`config.mk`:
```
export PLATFORM = ihp-sg13g2
export DESIGN_NAME = clock_set_ctrl
export DESIGN_NICKNAME = d
export VERILOG_FILES = /design/src/rtl/clock_pkg.sv /design/src/rtl/blink_gen.sv /design/src/rtl/clock_set_ctrl.sv
export SDC_FILE = /design/constraint.sdc
export NUM_CORES = 1
export LEC_CHECK = 0
export ABC_AREA = 1
export BUFFER_PORTS_ARGS = -buffer_cell sg13g2_buf_4
export CAP_MARGIN = 20
export CORE_ASPECT_RATIO = 0.9
export CORE_MARGIN = 24
export CORE_UTILIZATION = 30
export DETAILED_ROUTE_END_ITERATION = 6
export GPL_ROUTABILITY_DRIVEN = 0
export GPL_TIMING_DRIVEN = 0
export PLACE_DENSITY = 0.56
export RECOVER_POWER = 50
export SLEW_MARGIN = 25
export SYNTH_ARGS = -nofsm -noshare
export SYNTH_HDL_FRONTEND = slang
export SYNTH_HIERARCHICAL = 1
export SYNTH_SLANG_ARGS = --single-unit
```
`constraint.sdc`:
```
create_clock -name clk -period 3.3 [get_ports clk]
set_input_delay 0.99 -clock clk [delete_from_list [all_inputs] [get_ports clk]]
set_output_delay 0.99 -clock clk [all_outputs]
set_load 0.01 [all_outputs]
```
`src/rtl/clock_pkg.sv`:
```
// Shared definitions for the digital-clock set controller: state encodings,
// per-field blink masks, mode LED codes and small decode helpers.
package clock_pkg;

    typedef enum logic [1:0] {
        ST_RUN      = 2'd0,
        ST_ADJ_HOUR = 2'd1,
        ST_ADJ_MIN  = 2'd2
    } state_t;

    localparam logic [3:0] HOUR_MASK = 4'b1100;
    localparam logic [3:0] MIN_MASK  = 4'b0011;
    localparam logic [3:0] NO_MASK   = 4'b0000;

    localparam logic [1:0] LED_RUN      = 2'b00;
    localparam logic [1:0] LED_ADJ_HOUR = 2'b01;
    localparam logic [1:0] LED_ADJ_MIN  = 2'b10;

    // Digits that flash while a state is active.
    function automatic logic [3:0] field_mask(input state_t st);
        logic [3:0] mask;
        case (st)
            ST_ADJ_HOUR: mask = HOUR_MASK;
            ST_ADJ_MIN:  mask = MIN_MASK;
            default:     mask = NO_MASK;
        endcase
        return mask;
    endfunction

    // Front-panel LED code for a state.
    function automatic logic [1:0] mode_code(input state_t st);
        logic [1:0] code;
        case (st)
            ST_ADJ_HOUR: code = LED_ADJ_HOUR;
            ST_ADJ_MIN:  code = LED_ADJ_MIN;
            default:     code = LED_RUN;
        endcase
        return code;
    endfunction

endpackage

```
`src/rtl/blink_gen.sv`:
```
// Blink half-period generator: counts 0..BLINK_HALF-1 while enabled and
// toggles phase on each wrap. A synchronous clear restarts it with the
// digits visible (phase 0). wrap flags the cycle on which phase will toggle,
// so the parent can register the upcoming phase into its outputs.
module blink_gen #(
    parameter int BLINK_HALF = 50_000_000
) (
    input  logic clk,
    input  logic reset,
    input  logic clr,
    input  logic en,
    output logic phase,
    output logic wrap
);

    localparam int CNT_W = (BLINK_HALF > 1) ? $clog2(BLINK_HALF) : 1;
    localparam logic [CNT_W-1:0] CNT_LAST = CNT_W'(BLINK_HALF - 1);

    logic [CNT_W-1:0] cnt_r;
    logic [CNT_W-1:0] cnt_s;
    logic             phase_r;
    logic             phase_s;
    logic             wrap_s;

    // Next counter/phase: clear dominates, then count while enabled.
    always_comb begin
        cnt_s   = cnt_r;
        phase_s = phase_r;
        wrap_s  = 1'b0;
        if (clr) begin
            cnt_s   = {CNT_W{1'b0}};
            phase_s = 1'b0;
        end else if (en) begin
            if (cnt_r == CNT_LAST) begin
                cnt_s   = {CNT_W{1'b0}};
                phase_s = ~phase_r;
                wrap_s  = 1'b1;
            end else begin
                cnt_s   = cnt_r + CNT_W'(1);
            end
        end else begin
            cnt_s   = cnt_r;
            phase_s = phase_r;
        end
    end

    // Counter and phase registers with synchronous active-low reset.
    always_ff @(posedge clk) begin
        if (!reset) begin
            cnt_r   <= {CNT_W{1'b0}};
            phase_r <= 1'b0;
        end else begin
            cnt_r   <= cnt_s;
            phase_r <= phase_s;
        end
    end

    assign phase = phase_r;
    assign wrap  = wrap_s;

endmodule

```
`src/rtl/clock_set_ctrl.sv`:
```
// Mode controller for the digital clock: RUN / adjust-hours / adjust-minutes.
// Converts button pulses into adjust strobes, drives the timer run enable,
// the seconds clear pulse, the mode LEDs and the blink mask of the field
// being adjusted. An idle timeout returns to RUN after TIMEOUT_S seconds.
// All outputs are registered from the next-state values, so they change on
// the same edge as the state register.
module clock_set_ctrl
    import clock_pkg::*;
#(
    parameter int BLINK_HALF = 50_000_000,
    parameter int TIMEOUT_S  = 10
) (
    input  logic       clk,
    input  logic       reset,
    input  logic       tick_1hz,
    input  logic       btn_mode,
    input  logic       btn_up,
    input  logic       btn_down,
    output logic       run_en,
    output logic       sec_clear,
    output logic       hour_inc,
    output logic       hour_dec,
    output logic       min_inc,
    output logic       min_dec,
    output logic [3:0] digit_blank,
    output logic [1:0] mode_led
);

    localparam int IDLE_W = $clog2(TIMEOUT_S + 1);
    localparam logic [IDLE_W-1:0] IDLE_LAST = IDLE_W'(TIMEOUT_S);

    state_t            state_r;
    state_t            state_s;
    logic [IDLE_W-1:0] idle_r;
    logic [IDLE_W-1:0] idle_s;

    logic       any_btn_s;
    logic       timeout_s;
    logic       sec_clear_s;
    logic       hour_inc_s;
    logic       hour_dec_s;
    logic       min_inc_s;
    logic       min_dec_s;
    logic       strobe_s;
    logic       enter_adj_s;
    logic       blink_clr_s;
    logic       blink_en_s;
    logic       phase_s;
    logic       wrap_s;
    logic       phase_next_s;
    logic [3:0] blank_s;

    logic       run_en_r;
    logic       sec_clear_r;
    logic       hour_inc_r;
    logic       hour_dec_r;
    logic       min_inc_r;
    logic       min_dec_r;
    logic [3:0] digit_blank_r;
    logic [1:0] mode_led_r;

    // Idle timeout fires on the terminal tick unless a button arrives with it.
    always_comb begin
        any_btn_s = btn_mode | btn_up | btn_down;
        if ((state_r != ST_RUN) && tick_1hz && !any_btn_s &&
            ((idle_r + IDLE_W'(1)) == IDLE_LAST)) begin
            timeout_s = 1'b1;
        end else begin
            timeout_s = 1'b0;
        end
    end

    // Next-state and strobe decode; btn_mode beats both timeout and adjust.
    always_comb begin
        state_s     = state_r;
        sec_clear_s = 1'b0;
        hour_inc_s  = 1'b0;
        hour_dec_s  = 1'b0;
        min_inc_s   = 1'b0;
        min_dec_s   = 1'b0;
        case (state_r)
            ST_RUN: begin
                if (btn_mode) begin
                    state_s = ST_ADJ_HOUR;
                end else begin
                    state_s = ST_RUN;
                end
            end
            ST_ADJ_HOUR: begin
                if (btn_mode) begin
                    state_s = ST_ADJ_MIN;
                end else if (timeout_s) begin
                    state_s     = ST_RUN;
                    sec_clear_s = 1'b1;
                end else begin
                    hour_inc_s = btn_up & ~btn_down;
                    hour_dec_s = btn_down & ~btn_up;
                end
            end
            ST_ADJ_MIN: begin
                if (btn_mode) begin
                    state_s     = ST_RUN;
                    sec_clear_s = 1'b1;
                end else if (timeout_s) begin
                    state_s     = ST_RUN;
                    sec_clear_s = 1'b1;
                end else begin
                    min_inc_s = btn_up & ~btn_down;
                    min_dec_s = btn_down & ~btn_up;
                end
            end
            default: begin
                state_s = ST_RUN;
            end
        endcase
    end

    // Idle counter next value: restarts on any button, state change or RUN.
    always_comb begin
        if ((state_s != state_r) || any_btn_s || (state_s == ST_RUN)) begin
            idle_s = {IDLE_W{1'b0}};
        end else if (tick_1hz) begin
            idle_s = idle_r + IDLE_W'(1);
        end else begin
            idle_s = idle_r;
        end
    end

    // Blink control and the mask that will be visible after this edge.
    always_comb begin
        strobe_s     = hour_inc_s | hour_dec_s | min_inc_s | min_dec_s;
        enter_adj_s  = (state_s != state_r) && (state_s != ST_RUN);
        blink_en_s   = (state_s != ST_RUN);
        blink_clr_s  = enter_adj_s | strobe_s | (state_s == ST_RUN);
        if (blink_clr_s) begin
            phase_next_s = 1'b0;
        end else begin
            phase_next_s = phase_s ^ wrap_s;
        end
        if (phase_next_s) begin
            blank_s = field_mask(state_s);
        end else begin
            blank_s = NO_MASK;
        end
    end

    blink_gen #(
        .BLINK_HALF (BLINK_HALF)
    ) u_blink (
        .clk   (clk),
        .reset (reset),
        .clr   (blink_clr_s),
        .en    (blink_en_s),
        .phase (phase_s),
        .wrap  (wrap_s)
    );

    // State and idle counter registers.
    always_ff @(posedge clk) begin
        if (!reset) begin
            state_r <= ST_RUN;
            idle_r  <= {IDLE_W{1'b0}};
        end else begin
            state_r <= state_s;
            idle_r  <= idle_s;
        end
    end

    // Output registers, loaded from the next-state decode.
    always_ff @(posedge clk) begin
        if (!reset) begin
            run_en_r      <= 1'b1;
            sec_clear_r   <= 1'b0;
            hour_inc_r    <= 1'b0;
            hour_dec_r    <= 1'b0;
            min_inc_r     <= 1'b0;
            min_dec_r     <= 1'b0;
            digit_blank_r <= NO_MASK;
            mode_led_r    <= LED_RUN;
        end else begin
            run_en_r      <= (state_s == ST_RUN);
            sec_clear_r   <= sec_clear_s;
            hour_inc_r    <= hour_inc_s;
            hour_dec_r    <= hour_dec_s;
            min_inc_r     <= min_inc_s;
            min_dec_r     <= min_dec_s;
            digit_blank_r <= blank_s;
            mode_led_r    <= mode_code(state_s);
        end
    end

    assign run_en      = run_en_r;
    assign sec_clear   = sec_clear_r;
    assign hour_inc    = hour_inc_r;
    assign hour_dec    = hour_dec_r;
    assign min_inc     = min_inc_r;
    assign min_dec     = min_dec_r;
    assign digit_blank = digit_blank_r;
    assign mode_led    = mode_led_r;

endmodule

```
`ihp-sg13g2_excerpts/config.mk`:
```
# Some lines of ihp-sg13g2/config.mk
# A value set with ?= is a default, which the design's own settings replace.
export DONT_USE_CELLS += \
sg13g2_lgcp_1 \
sg13g2_sighold \
sg13g2_slgcp_1 \
sg13g2_dfrbp_2
export IO_PLACER_V ?= Metal2
export IO_PLACER_H ?= Metal3
export MIN_ROUTING_LAYER    ?= Metal2
export MAX_ROUTING_LAYER    ?= Metal5
```
`ihp-sg13g2_excerpts/tech.lef`:
```
# Some lines of ihp-sg13g2/lef/sg13g2_tech.lef
LAYER Metal1
  TYPE ROUTING ;
  DIRECTION HORIZONTAL ;
  PITCH 0.42 ;
  WIDTH 0.16 ;
END Metal1
LAYER Metal2
  TYPE ROUTING ;
  DIRECTION VERTICAL ;
  PITCH 0.48 ;
  WIDTH 0.20 ;
END Metal2
LAYER Metal3
  TYPE ROUTING ;
  DIRECTION HORIZONTAL ;
  PITCH 0.42 ;
  WIDTH 0.20 ;
END Metal3
LAYER Metal4
  TYPE ROUTING ;
  DIRECTION VERTICAL ;
  PITCH 0.48 ;
  WIDTH 0.20 ;
END Metal4
LAYER Metal5
  TYPE ROUTING ;
  DIRECTION HORIZONTAL ;
  PITCH 0.42 ;
  WIDTH 0.20 ;
END Metal5
# Some lines of ihp-sg13g2/lef/sg13g2_stdcell.lef
SITE CoreSite
  CLASS CORE ;
  SIZE 0.48 BY 3.78 ;
END CoreSite
```
`ihp-sg13g2_excerpts/setRC.tcl`:
```
# Some lines of ihp-sg13g2/setRC.tcl
# kohm/um and pF/um, for estimates until the routed wires are extracted.
set_layer_rc -layer Metal2 -resistance 2.53519E-03 -capacitance 1.69121E-04
set_layer_rc -layer Metal3 -resistance 1.54329E-03 -capacitance 1.82832E-04
set_layer_rc -layer Metal4 -resistance 6.31424E-04 -capacitance 1.66454E-04
set_layer_rc -layer Metal5 -resistance 6.84051E-04 -capacitance 8.57431E-05
set_wire_rc -signal -resistance 2.07259E-03 -capacitance 1.73072E-04
set_wire_rc -clock -resistance 2.48603E-03 -capacitance 1.44812E-04
```
`ihp-sg13g2_excerpts/cells.lib`:
```
/* An excerpt, not the whole library; the values are those that the flow read. Cells: for some kinds
   of gate, the type with the most total area after synthesis of run 1. It also covers part of the
   worst setup path after synthesis of run 1. Delay tables are given for some arcs of that path.
   Other cells, attributes and tables are omitted. */
/* ihp-sg13g2/lib/sg13g2_stdcell_typ_1p20V_25C.lib */
library (sg13g2_stdcell_typ_1p20V_25C) {
  delay_model : table_lookup;
  capacitive_load_unit (1,pf);
  leakage_power_unit : "1pW";
  time_unit : "1ns";
  voltage_unit : "1V";
  input_threshold_pct_fall : 50;
  input_threshold_pct_rise : 50;
  nom_temperature : 25;
  nom_voltage : 1.2;
  output_threshold_pct_fall : 50;
  output_threshold_pct_rise : 50;
  slew_lower_threshold_pct_fall : 20;
  slew_lower_threshold_pct_rise : 20;
  slew_upper_threshold_pct_fall : 80;
  slew_upper_threshold_pct_rise : 80;
  operating_conditions (sg13g2_stdcell_typ_1p20V_25C) {
    process : 1;
    temperature : 25;
    voltage : 1.2;
  }
  lu_table_template (TIMING_DELAY_7x7ds1) {
    variable_1 : input_net_transition;
    variable_2 : total_output_net_capacitance;
  }
  cell (sg13g2_dfrbpq_1) {
    area : 48.9888;
    cell_leakage_power : 510.516;
    pin (Q) {
      direction : "output";
      function : "IQ";
      max_capacitance : 0.3;
    }
    pin (CLK) {
      direction : "input";
      capacitance : 0.00276968;
    }
    pin (D) {
      direction : "input";
      capacitance : 0.00141962;
    }
    pin (RESET_B) {
      direction : "input";
      capacitance : 0.00508666;
    }
    ff (IQ,IQN) {
      clear : "RESET_B'";
      clocked_on : "CLK";
      next_state : "D";
    }
  }
  cell (sg13g2_inv_1) {
    area : 5.4432;
    cell_leakage_power : 63.0032;
    pin (Y) {
      direction : "output";
      function : "!(A)";
      max_capacitance : 0.3;
    }
    pin (A) {
      direction : "input";
      capacitance : 0.00286745;
    }
  }
  cell (sg13g2_inv_2) {
    area : 7.2576;
    pin (Y) {
      direction : "output";
      function : "!(A)";
      max_capacitance : 0.6;
      timing () {
        related_pin : "A";
        timing_sense : negative_unate;
        timing_type : combinational;
        cell_fall (TIMING_DELAY_7x7ds1) {
          index_1 ("0.0186, 0.0966, 0.174, 0.3294, 0.6408, 1.263, 2.5074");
          index_2 ("0.001, 0.0468, 0.078, 0.1296, 0.216, 0.36, 0.6");
          values ( \
            "0.0173028, 0.0716669, 0.106156, 0.163123, 0.258475, 0.417396, 0.68226", \
            "0.0342181, 0.117249, 0.15504, 0.213225, 0.308645, 0.46743, 0.732307", \
            "0.0429622, 0.15119, 0.195612, 0.259395, 0.357625, 0.516723, 0.781222", \
            "0.0539328, 0.201876, 0.259013, 0.336465, 0.4471, 0.613105, 0.878538", \
            "0.0687964, 0.27678, 0.354385, 0.456963, 0.594909, 0.787725, 1.07158", \
            "0.0883517, 0.380479, 0.491683, 0.632519, 0.819937, 1.06572, 1.40555", \
            "0.113438, 0.515765, 0.676644, 0.88139, 1.14059, 1.48104, 1.92428" \
          );
        }
      }
    }
    pin (A) {
      direction : "input";
      capacitance : 0.00567488;
    }
  }
  cell (sg13g2_nand2_1) {
    area : 7.2576;
    cell_leakage_power : 81.2456;
    pin (Y) {
      direction : "output";
      function : "!(A*B)";
      max_capacitance : 0.3;
    }
    pin (A) {
      direction : "input";
      capacitance : 0.00288593;
    }
    pin (B) {
      direction : "input";
      capacitance : 0.00297812;
    }
  }
  cell (sg13g2_nand2_2) {
    area : 10.8864;
    pin (Y) {
      direction : "output";
      function : "!(A*B)";
      max_capacitance : 0.6;
      timing () {
        related_pin : "A";
        timing_sense : negative_unate;
        timing_type : combinational;
        cell_rise (TIMING_DELAY_7x7ds1) {
          index_1 ("0.0186, 0.0966, 0.174, 0.3294, 0.6408, 1.263, 2.5074");
          index_2 ("0.001, 0.0468, 0.078, 0.1296, 0.216, 0.36, 0.6");
          values ( \
            "0.0204448, 0.0866931, 0.130066, 0.201709, 0.321519, 0.521535, 0.854174", \
            "0.0389719, 0.129352, 0.17423, 0.246253, 0.366263, 0.566894, 0.898911", \
            "0.0479238, 0.162963, 0.213153, 0.287989, 0.408361, 0.608127, 0.94122", \
            "0.0586559, 0.215349, 0.278572, 0.365618, 0.493871, 0.696396, 1.0294", \
            "0.0700427, 0.290943, 0.376267, 0.490198, 0.644725, 0.866484, 1.20814", \
            "0.0791267, 0.387389, 0.510154, 0.665455, 0.870482, 1.14542, 1.53377", \
            "0.0791996, 0.503868, 0.678895, 0.90381, 1.19155, 1.56492, 2.05927" \
          );
        }
      }
    }
    pin (A) {
      direction : "input";
      capacitance : 0.00559162;
    }
    pin (B) {
      direction : "input";
      capacitance : 0.00571313;
    }
  }
  cell (sg13g2_nor2_1) {
    area : 7.2576;
    cell_leakage_power : 82.9235;
    pin (Y) {
      direction : "output";
      function : "!(A+B)";
      max_capacitance : 0.3;
    }
    pin (A) {
      direction : "input";
      capacitance : 0.00304068;
    }
    pin (B) {
      direction : "input";
      capacitance : 0.00291906;
    }
  }
}
```
---- Use of the excerpt's cells after synthesis of run 1 ----
cells by type
  cell type                      number  area (um2)
  dfrbpq_1                       41      2008.5
  nor2_1                         40      290.3
  inv_1                          38      206.8
  nand2_1                        24      174.2
  nand2_2                        13      141.5
  inv_2                          3       21.8
  types not in the excerpt (18)  89      907.2
  all cells                      248     3750.4

---- Worst setup path after synthesis of run 1, arc by arc ----
OpenSTA, ideal clock, no wires.
launch
  kind .................................... input to register
  input arrival ........................... 0.9900 ns
arc by arc
  cell type  arc     edges         input slew (ns)  load (pF)  cell delay (ns)
  nand2_2    A to Y  fall to rise  0.0000           0.0058     0.0223
  inv_2      A to Y  rise to fall  0.0315           0.0142     0.0372
  nand2_2    A to Y  fall to rise  0.0297           0.0057     0.0303
  nor3_2     C to Y  rise to fall  0.0287           0.0085     0.0340
  nand2_2    A to Y  fall to rise  0.0435           0.0145     0.0482
  nand3_1    A to Y  rise to fall  0.0483           0.0084     0.1002
  and2_1     A to X  fall to fall  0.0965           0.0086     0.1092
  nand2_2    A to Y  fall to rise  0.0387           0.0145     0.0467
  nand2_2    A to Y  rise to fall  0.0535           0.0145     0.0695
  nor3_2     B to Y  fall to rise  0.0600           0.0148     0.1401
  nand2b_2   B to Y  rise to fall  0.1318           0.0087     0.0761
  nor2_1     B to Y  fall to rise  0.0573           0.0058     0.0768
  nand2_1    A to Y  rise to fall  0.0730           0.0031     0.0559
  nor2_1     A to Y  fall to rise  0.0403           0.0089     0.0955
  inv_1      A to Y  rise to fall  0.1042           0.0057     0.0576
  nor2_1     B to Y  fall to rise  0.0397           0.0052     0.0672
  xor2_1     B to X  rise to rise  0.0651           0.0031     0.1058
  nand4_1    D to Y  rise to fall  0.0566           0.0057     0.1331
  nor2_1     B to Y  fall to rise  0.1099           0.0014     0.0632
at the end point
  arrival time ............................ 2.3588 ns
  data required time ...................... 3.1748 ns
  path slack .............................. 0.8160 ns

==> results of run 1 <==
==> cell families after synthesis <==
logic type	synth area share
and+or+nand+nor	0.332
buffers and inverters	0.0668
DFF	0.536
AOI/OAI and AO/OA	0.0542
xor gates and xnor gates	0.00774
other	0.00387
==> routing by layer <==
layer,vias to the layer above,global-route usage
Metal5,-,0
Metal4,0,0
Metal3,31,0.0560
Metal2,686,0.0760
Metal1,925,-
==> cells in the final DEF (no fill, tap or decap), drive strengths merged <==
master	count
and3	3
dfrbpq	41
nand3	8
o21ai	4
inv	48
nand2	37
tiehi	41
dlygate4sd2	4
nor2b	6
nor4	1
xor2	2
a21oi	14
nand4	6
nor3	27
nor2	48
nand2b	1
a221oi	2
and2	2
buf	26
==> metrics by stage <==
stage               cells  hold WS [ps]  total power [mW]   util
floorplan             287           265             0.706      -
CTS                   321           293             0.942  0.371
finish                321           292             0.930  0.363
detailed placement    305           281             0.720  0.357
global placement      304           277             0.719  0.357
global route          321           316             0.965  0.363
==> sequential cells by signal (all words and copies together) (netlist names) <==
name and flops:
u_blink/cnt_r 26, idle_r 4, digit_blank 2, hour_dec 1, hour_inc 1, min_dec 1
min_inc 1, mode_led 1, run_en 1, sec_clear 1, state_r 1, u_blink/phase 1
==> worst min-delay path, cell delays in order (launching register included) <==
cell and delay (ps):
dfrbpq_1 180, inv_1 30, a21oi_1 50
==> how the worst max path moves through the flow <==
stage,start,slack (ps),cells after the start,to
2_1_floorplan,tick_1hz,820,19,digit_blank[1]
3_3_place_gp,tick_1hz,510,20,digit_blank[2]
3_5_place_dp,tick_1hz,490,20,digit_blank[1]
4_1_cts,tick_1hz,730,20,digit_blank[1]
5_1_grt,btn_mode,270,17,u_blink/cnt_r[19]
6_report,btn_mode,560,19,digit_blank[1]
==> power groups by stage <==
stage / logic, mW / clock network (mW) / registers [mW]
floorplan: 0.0209 / 0 / 0.685
global placement: 0.0349 / 0 / 0.684
detailed placement: 0.0354 / 0 / 0.684
CTS: 0.0356 / 0.232 / 0.675
global route: 0.0380 / 0.253 / 0.674
finish: 0.0328 / 0.222 / 0.675
==> final cells by class <==
cell class                      instances  area share
Clock buffer                            9      0.0300
Multi-Input combinational cell        161       0.331
Sequential cell                        41       0.461
Timing Repair Buffer                   18      0.0433
Tie cell                               41      0.0683
Clock inverter                          7     0.00875
Buffer                                  3     0.00500
Inverter                               41      0.0525
==> run metrics, run 1 <==
Tcrit/Tclk final 0.829; number of global-route vias before repair 1655; WS Path Type in2reg; Initial Util 0.312; Iteration-0 DRC Markers 89; Switching Power 138 uW; P_int 791 uW; delay-heaviest family, CP simple AND/OR/NAND/NOR gates; root buf cell buf_4; H-tree Lvls 3; largest net degree at the start of global routing 9; setup slack, reg-to-reg 1150 ps; Cell Area, Synth 3750 um^2; most used cell, CP nor2_1; Seq. cell area 2010 um^2; Cell Rows 27; FMAX 366 MHz; Detailed Routing Iterations Pass 1 4; worst skew pair latency 230 ps; R2R Path End digit_blank[1]; # fillers 793; final worst slack 565 ps; initial antenna violation count 0; routed vias 1642; Comb pwr share 0.035; first-pass GRT wire length 9.47 mm; post-synth cell types 24; Final Hold Fails 0; DPL Wire Length 4.38 mm; Metal3 wire length 2.65 mm; grt total ovfl 0; TritonCTS clock tree done; highest routed layer Metal4; # Max-Cap Violations 0; share of cells above drive strength 1 0.115; Yosys reg bits 41; CP max-delay cell nor3_2; Residual DRC 0; maximum VDD drop 1040 uV; Die Width 166 um; Fin Setup TNS 0 ps; Seq/Total Area, Yosys 0.536; Worst-Margin Slew 278 ps; post-route cell area 4350 um^2; ant diodes 0; Multi-input gate area 1440 um^2; Switching Fraction 0.148; worst setup skew after layout 6.64 ps; WL final 5.64 mm; die area 25600 um^2; max-fanout violation count 0; CTS max path bufs 2; WL Metal2 2.84 mm; Slew Viols, Final 0; WP data required 3400 ps; crit-path max cell delay 180 ps; minimum clock period 2740 ps; top-count cell post-synth dfrbpq_1; Max FO, Critical Path 5; Final Setup Violations 0; Boundary Pins 18; Clk pin slew, worst setup/hold paths 40 ps; setup bufs post-CTS 0; syn_area_per_cell 15.1 um^2; Die Span Y 154 um; Post-Synthesis Cells 248; crit path DAT 2840 ps; PortBufs 17; largest area contributor in the netlist dfrbpq_1; Metal4 WL 157 um; cts hold-fix bufs 0; status complete, no violations; worst min path class reg2reg; gr usage total 0.0324; Worst Hold End u_blink/cnt_r[22]; Slew HR 0.889; worst reg2reg startpoint idle_r[1]; DP Area 4290 um^2; P_leak 484 nW; main area contributors after synthesis dfrbpq_1 54%, nor2_1 7.7%, nor3_1 5.6%; TritonCTS Buffers 9; post-cts resize count 0; core area 12000 um^2; DR WL/cell 17.6 um; Flop pwr share 0.726; top-area cell type share of the netlist area 0.536; unrepaired setup endpoints after global routing no; synth cell count leaders 41 x dfrbpq_1, 40 x nor2_1, 38 x inv_1, 24 x nand2_1, 23 x nor3_1; TAP cells 0; Final ANT Viol Nets 0; pre-CTS setup slack 488 ps; R2R depth 18; nets@finish 322; Syn. warnings 4; hold_sp u_blink/cnt_r[22]; Top FF cell, synth dfrbpq_1; Via density 5.12; CP Launch Type input port; Clock Power Share 0.238; Syn-to-layout area delta 16.1%; crit end category flip-flop; CTS Sinks 41; Hold Path Cell Cnt 2; crit path cell chain buf_1 -> nor2_1 -> nand2_2 -> nor3_1 -> nand2_1 -> nand3_1 -> and2_1 -> nand2_1 -> nand2_1 -> nor3_2 -> nand2b_2 -> nor2_1 -> nand2_1 -> nor2_1 -> inv_1 -> nor2_1 -> xor2_1 -> nand4_1 -> nor2_1; CP Buf/Inv Count 2; Pwr Density 214 nW/um^2
(Power assumes the default switching activity.)
==> run 2, diff against run 1 <==
--- a/config.mk
+++ b/config.mk
@@ -5,7 +5,7 @@
 export SDC_FILE = /design/constraint.sdc
 export NUM_CORES = 1
 export LEC_CHECK = 0
-export ABC_AREA = 1
+export ABC_AREA = 0
 export BUFFER_PORTS_ARGS = -buffer_cell sg13g2_buf_4
 export CAP_MARGIN = 20
 export CORE_ASPECT_RATIO = 0.9
==> constraint.sdc (replaced) <==
create_clock -name clk -period 2.57 [get_ports clk]
set_input_delay 0.771 -clock clk [delete_from_list [all_inputs] [get_ports clk]]
set_output_delay 0.771 -clock clk [all_outputs]
set_load 0.01 [all_outputs]
==> run 2 against run 1 <==
Largest cell class unchanged. Register-to-register slack worse by 520 ps. Sequential share of layout area down 3.9 points. Global-route usage up 0.29 points. Critical path type unchanged. First-iteration DRC count up 26%. Cell area up 9.2%. Critical endpoint is now u_blink/cnt_r[25]. Highest routed layer unchanged. Area after synthesis up 7.9%.
==> run metrics, run 2 <==
main area contributors after synthesis dfrbpq_1 50%, nor2_1 5.2%, xnor2_1 3.9%; Final ANT Viol Nets 0; Post-Layout Cell Count 321; Multi-input gate area 1770 um^2; syn_area_per_cell 17.0 um^2; Boundary Pins 18; Residual DRC 0; worst setup skew after layout 3.67 ps; Biggest register u_blink/cnt_r; number of global-route vias before repair 1788; crit-path max cell delay 240 ps; ant diodes 0; most used cell, CP buf_1; post-synth cell types 37; WS Path Type in2reg; cell count after placement 301; Slew HR 0.838; Metal4 WL 30 um; DR WL/cell 20.3 um; minimum clock period 2410 ps; worst min path class reg2reg; Metal3 wire length 2.79 mm; WL final 6.51 mm; CP Launch Type input port; share of cells above drive strength 1 0.0779; total power 1.19 mW; Via density 5.55; cts hold-fix bufs 0; WL Metal2 3.69 mm; maximum VDD drop 4220 uV; root buf cell buf_4; Pwr Density 251 nW/um^2; Worst-Margin Slew 406 ps; pre-CTS setup slack -124 ps; final worst slack 158 ps; Final Setup Violations 0; Die Span Y 158 um; TAP cells 0; PortBufs 16; delay-heaviest family, CP buffers and inverters; Clk pin slew, worst setup/hold paths 40 ps; Yosys reg bits 41; post-route cell area 4750 um^2; largest area contributor in the netlist dfrbpq_1; Seq. cell area 2010 um^2; synth cell count leaders 41 x dfrbpq_1, 29 x nor2_1, 16 x o21ai_1, 15 x nand2_1; CTS max path bufs 2; gr usage total 0.0353; Iteration-0 DRC Markers 112; Cell Rows 28; grt total ovfl 0; max-fanout violation count 0; initial antenna violation count 0; Seq/Total Area, Yosys 0.496; top-count cell post-synth dfrbpq_1; Cell Area, Synth 4050 um^2; CP max-delay cell or4_1; Initial Util 0.312; CP Buf/Inv Count 7; Post-Synthesis Cells 238; largest net degree at the start of global routing 9; status complete, no violations; WP data required 2650 ps; crit path DAT 2490 ps; Largest register FFs 26; routed vias 1781; H-tree Lvls 3; Final Hold Fails 0; # Max-Cap Violations 0; crit end category flip-flop; Tcrit/Tclk final 0.939; worst skew pair latency 220 ps; Syn-to-layout area delta 17.4%; Syn. warnings 4; core area 13000 um^2; top-area cell type share of the netlist area 0.496; Max FO, Critical Path 8; DP Area 4620 um^2; Slew Viols, Final 0; Top FF cell, synth dfrbpq_1; CTS Sinks 41; Fin Setup TNS 0 ps; FMAX 415 MHz; Detailed Routing Iterations Pass 1 4; DPL Wire Length 4.92 mm; nets@finish 322; most frequent cells in the layout 41 x dfrbpq_1, 41 x tiehi, 30 x nor2_1; P_leak 526 nW; die area 27000 um^2; Die Width 170 um; first-pass GRT wire length 10.8 mm; TritonCTS Buffers 9; unrepaired setup endpoints after global routing no; # fillers 838; TritonCTS clock tree done; crit path cell chain buf_16 -> buf_1 -> nor2_1 -> nand4_1 -> and3_1 -> nand4_1 -> buf_1 -> or4_1 -> buf_4 -> buf_2 -> buf_8 -> buf_1 -> o21ai_1 -> a221oi_1
## run 2: cell types whose count changed after synthesis, moves of 5 or more
cell / before / now
inv_1: 38 / 11
nor3_1: 23 / 8
nand2_2: 13 / 1
o21ai_1: 4 / 16
nor2_1: 40 / 29
xnor2_1: 0 / 11
nand2_1: 24 / 15
or3_1: 0 / 8
nor2_2: 8 / 1
a221oi_1: 2 / 8
nand4_1: 6 / 12
nand2b_1: 0 / 5
## run 2: report_power, final
group          internal, mW  switching, mW  total (mW)
clock                 0.137          0.148       0.285
sequential            0.865        0.00266       0.867
combinational        0.0164         0.0240      0.0404
total                  1.02          0.174        1.19
## run 2: final cells by class
cell class              instances  share of cell area
flip-flops and latches         41               0.423
multi-input cells             171               0.372
clock buffers                   9              0.0275
tie cells                      41              0.0626
clock inverters                 7             0.00802
repair buffers                 28              0.0553
inverters                      12              0.0141
plain buffers                  12              0.0382
## run 2: logic make-up after synthesis
kind of cell              Yosys count  synth area share
and+or+nand+nor                   117             0.280
DFF                                41             0.496
AOI/OAI and AO/OA                  37            0.0959
buffers and inverters              24            0.0614
xor gates and xnor gates           15            0.0538
muxes                               2           0.00896
other                               2           0.00359
## run 2: path summary, 6_finish.rpt
kind | from | endpoint | slack, ps | cells past startpoint
max | btn_mode | u_blink/cnt_r[25] | 160 | 14
min | idle_r[3] | idle_r[3] | 320 | 2
max reg2reg | state_r[0] | u_blink/cnt_r[25] | 630 | 11
min reg2reg | idle_r[3] | idle_r[3] | 320 | 2
## run 2: per-layer routing
layer,global-route usage,share of wire,up-vias
Metal5,0,0,-
Metal4,0,0.0046,0
Metal3,0.0532,0.43,12
Metal2,0.0928,0.57,779
Metal1,-,-,990
## run 2: per-stage QoR
stage	hold slack [ps]	utilization
floorplan	293	-
global placement	310	0.352
detailed placement	314	0.357
CTS	327	0.370
global route	355	0.367
finish	322	0.367
## run 2: timing repair
item | CTS | global route
setup endpoints to repair | 0 | 9
gates resized for setup | 0 | 1
setup buffers | 0 | 4
## run 2: worst min-delay path, cell delays in order (launching register included)
cell and delay [ps]:
dfrbpq_1 190, o21ai_1 40, a21oi_1 60
==> run 3, diff against run 2 <==
--- a/config.mk
+++ b/config.mk
@@ -8,13 +8,15 @@
 export ABC_AREA = 0
 export BUFFER_PORTS_ARGS = -buffer_cell sg13g2_buf_4
 export CAP_MARGIN = 20
+export CELL_PAD_IN_SITES_DETAIL_PLACEMENT = 0
+export CELL_PAD_IN_SITES_GLOBAL_PLACEMENT = 2
 export CORE_ASPECT_RATIO = 0.9
 export CORE_MARGIN = 24
 export CORE_UTILIZATION = 30
 export DETAILED_ROUTE_END_ITERATION = 6
 export GPL_ROUTABILITY_DRIVEN = 0
 export GPL_TIMING_DRIVEN = 0
-export PLACE_DENSITY = 0.56
+export PLACE_DENSITY = 0.73
 export RECOVER_POWER = 50
 export SLEW_MARGIN = 25
 export SYNTH_ARGS = -nofsm -noshare
==> constraint.sdc (replaced) <==
create_clock -name clk -period 2.3 [get_ports clk]
set_input_delay 0.69 -clock clk [delete_from_list [all_inputs] [get_ports clk]]
set_output_delay 0.69 -clock clk [all_outputs]
set_load 0.01 [all_outputs]
==> run 3 against run 2 <==
Sequential share of layout area about the same. Setup slack improved by 9.0 ps. Total power is 13% higher. Cell area is essentially flat. Sequential power rose by 12%. Critical endpoint is now u_blink/cnt_r[23]. Combinational power grew 14%. Cell count is 0.93% lower. First-iteration DRC count down 42%.
==> run metrics, run 3 (same netlist as run 2, synthesis figures left out) <==
Largest register FFs 26; Clk pin slew, worst setup/hold paths 50 ps; share of cells above drive strength 1 0.0975; setup slack, reg-to-reg 500 ps; R2R depth 11; Die Span Y 158 um; routed vias 1798; ant diodes 0; WL Metal2 3.67 mm; Final Setup Violations 0; PortBufs 16; CP max-delay cell or4_1; Tcrit/Tclk final 0.927; Max FO, Critical Path 8; TAP cells 0; worst skew pair latency 230 ps; grt total ovfl 0; Biggest register u_blink/cnt_r; # fillers 869; P_leak 522 nW; final worst slack 167 ps; H-tree Lvls 3; CP Launch Type input port; Syn-to-layout area delta 17.3%; minimum clock period 2130 ps; TritonCTS clock tree done; worst reg2reg startpoint state_r[0]; most frequent cells in the layout 41 x dfrbpq_1, 41 x tiehi, 30 x nor2_1; core area 13000 um^2; Detailed Routing Iterations Pass 1 4; crit end category flip-flop; gr usage total 0.0394; Final Hold Fails 0; final core occ 0.367; crit path DAT 2220 ps; Die Width 170 um; delay-heaviest family, CP buffers and inverters; max-fanout violation count 0; R2R Path End u_blink/cnt_r[23]; CTS Sinks 41; worst setup skew after layout 5.32 ps; Fin Setup TNS 0 ps; unrepaired setup endpoints after global routing no; Worst Hold End idle_r[0]; worst min path class reg2reg; WS Path Type in2reg; crit path cell chain buf_16 -> buf_2 -> o21ai_1 -> and3_2 -> nand4_1 -> buf_2 -> or4_1 -> buf_4 -> buf_2 -> buf_8 -> buf_2 -> o21ai_1 -> a221oi_1; WL final 7.02 mm; maximum VDD drop 1940 uV; # Max-Cap Violations 0; Initial Util 0.312; Metal3 wire length 3.24 mm; die area 27000 um^2; number of global-route vias before repair 1930; FMAX 469 MHz; nets@finish 319; post-route cell area 4750 um^2; Via density 5.65; Residual DRC 0; hold_ws 326 ps; WP data required 2390 ps; pre-CTS setup slack -357 ps; Worst-Margin Slew 436 ps; Slew Viols, Final 0; Hold Path Cell Cnt 2; most used cell, CP buf_2; DP Area 4620 um^2; DR WL/cell 22.1 um; Cell Rows 28; Boundary Pins 18; TritonCTS Buffers 9; hold_sp idle_r[0]; CTS max path bufs 2; CP Buf/Inv Count 7; Pwr Density 283 nW/um^2; largest net degree at the start of global routing 9; Iteration-0 DRC Markers 65; crit-path max cell delay 220 ps; initial antenna violation count 0; status complete, no violations; Setup crit start btn_mode; Slew HR 0.826; Final ANT Viol Nets 0; Metal4 WL 95 um; first-pass GRT wire length 11.7 mm; DPL Wire Length 5.17 mm; root buf cell buf_4
run 3: timing repair:
action	4_1_cts	5_1_grt
pin swaps	1	1
setup buffers	1	0
endpoints found under the setup margin	9	9
hold buffers	0	0
gates resized for setup	2	5
run 3: metal layers:
metal | track usage | vias to the layer above | part of all wire
Metal2 | 0.0944 | 792 | 0.52
Metal4 | 0 | 2 | 0.014
Metal1 | - | 985 | -
Metal5 | 0 | - | 0.0011
Metal3 | 0.0665 | 19 | 0.46
run 3: final cells by class:
type	count	area [um^2]	area share
Buffer	12	183	0.0386
Clock buffer	9	131	0.0275
Clock inverter	7	38.1	0.00802
Inverter	12	67.1	0.0141
Multi-Input combinational cell	171	1770	0.373
Sequential cell	41	2010	0.423
Tie cell	41	298	0.0626
Timing Repair Buffer	25	252	0.0531
run 3: where the power goes:
part / internal, mW / total (mW) / switching (mW)
clock: 0.153 / 0.332 / 0.178
sequential: 0.966 / 0.969 / 0.00302
combinational: 0.0190 / 0.0461 / 0.0270
total: 1.14 / 1.35 / 0.208
run 3: per-stage QoR:
stage / power, mW / instances
final: 1.35 / 318
after global routing: 1.41 / 318
after CTS: 1.36 / 318
after detailed placement: 1.03 / 301
after global placement: 1.03 / 293
after floorplan: 1.01 / 277
run 3: tightest hold or removal path, delay by kind of cell, from the launching register on:
family	cells	cell delay, ps
xor gates and xnor gates	1	70
DFF	1	200
and+or+nand+nor	1	30
run 3: worst max path at each step:
stage          cells after the start  slack [ps]           endpoint
3_3_place_gp                      13        -240     digit_blank[1]
6_report                          13         170  u_blink/cnt_r[23]
5_1_grt                           13          40  u_blink/cnt_r[23]
4_1_cts                           13          20  u_blink/cnt_r[23]
3_5_place_dp                      13        -360     digit_blank[1]
2_1_floorplan                     12         160     digit_blank[1]
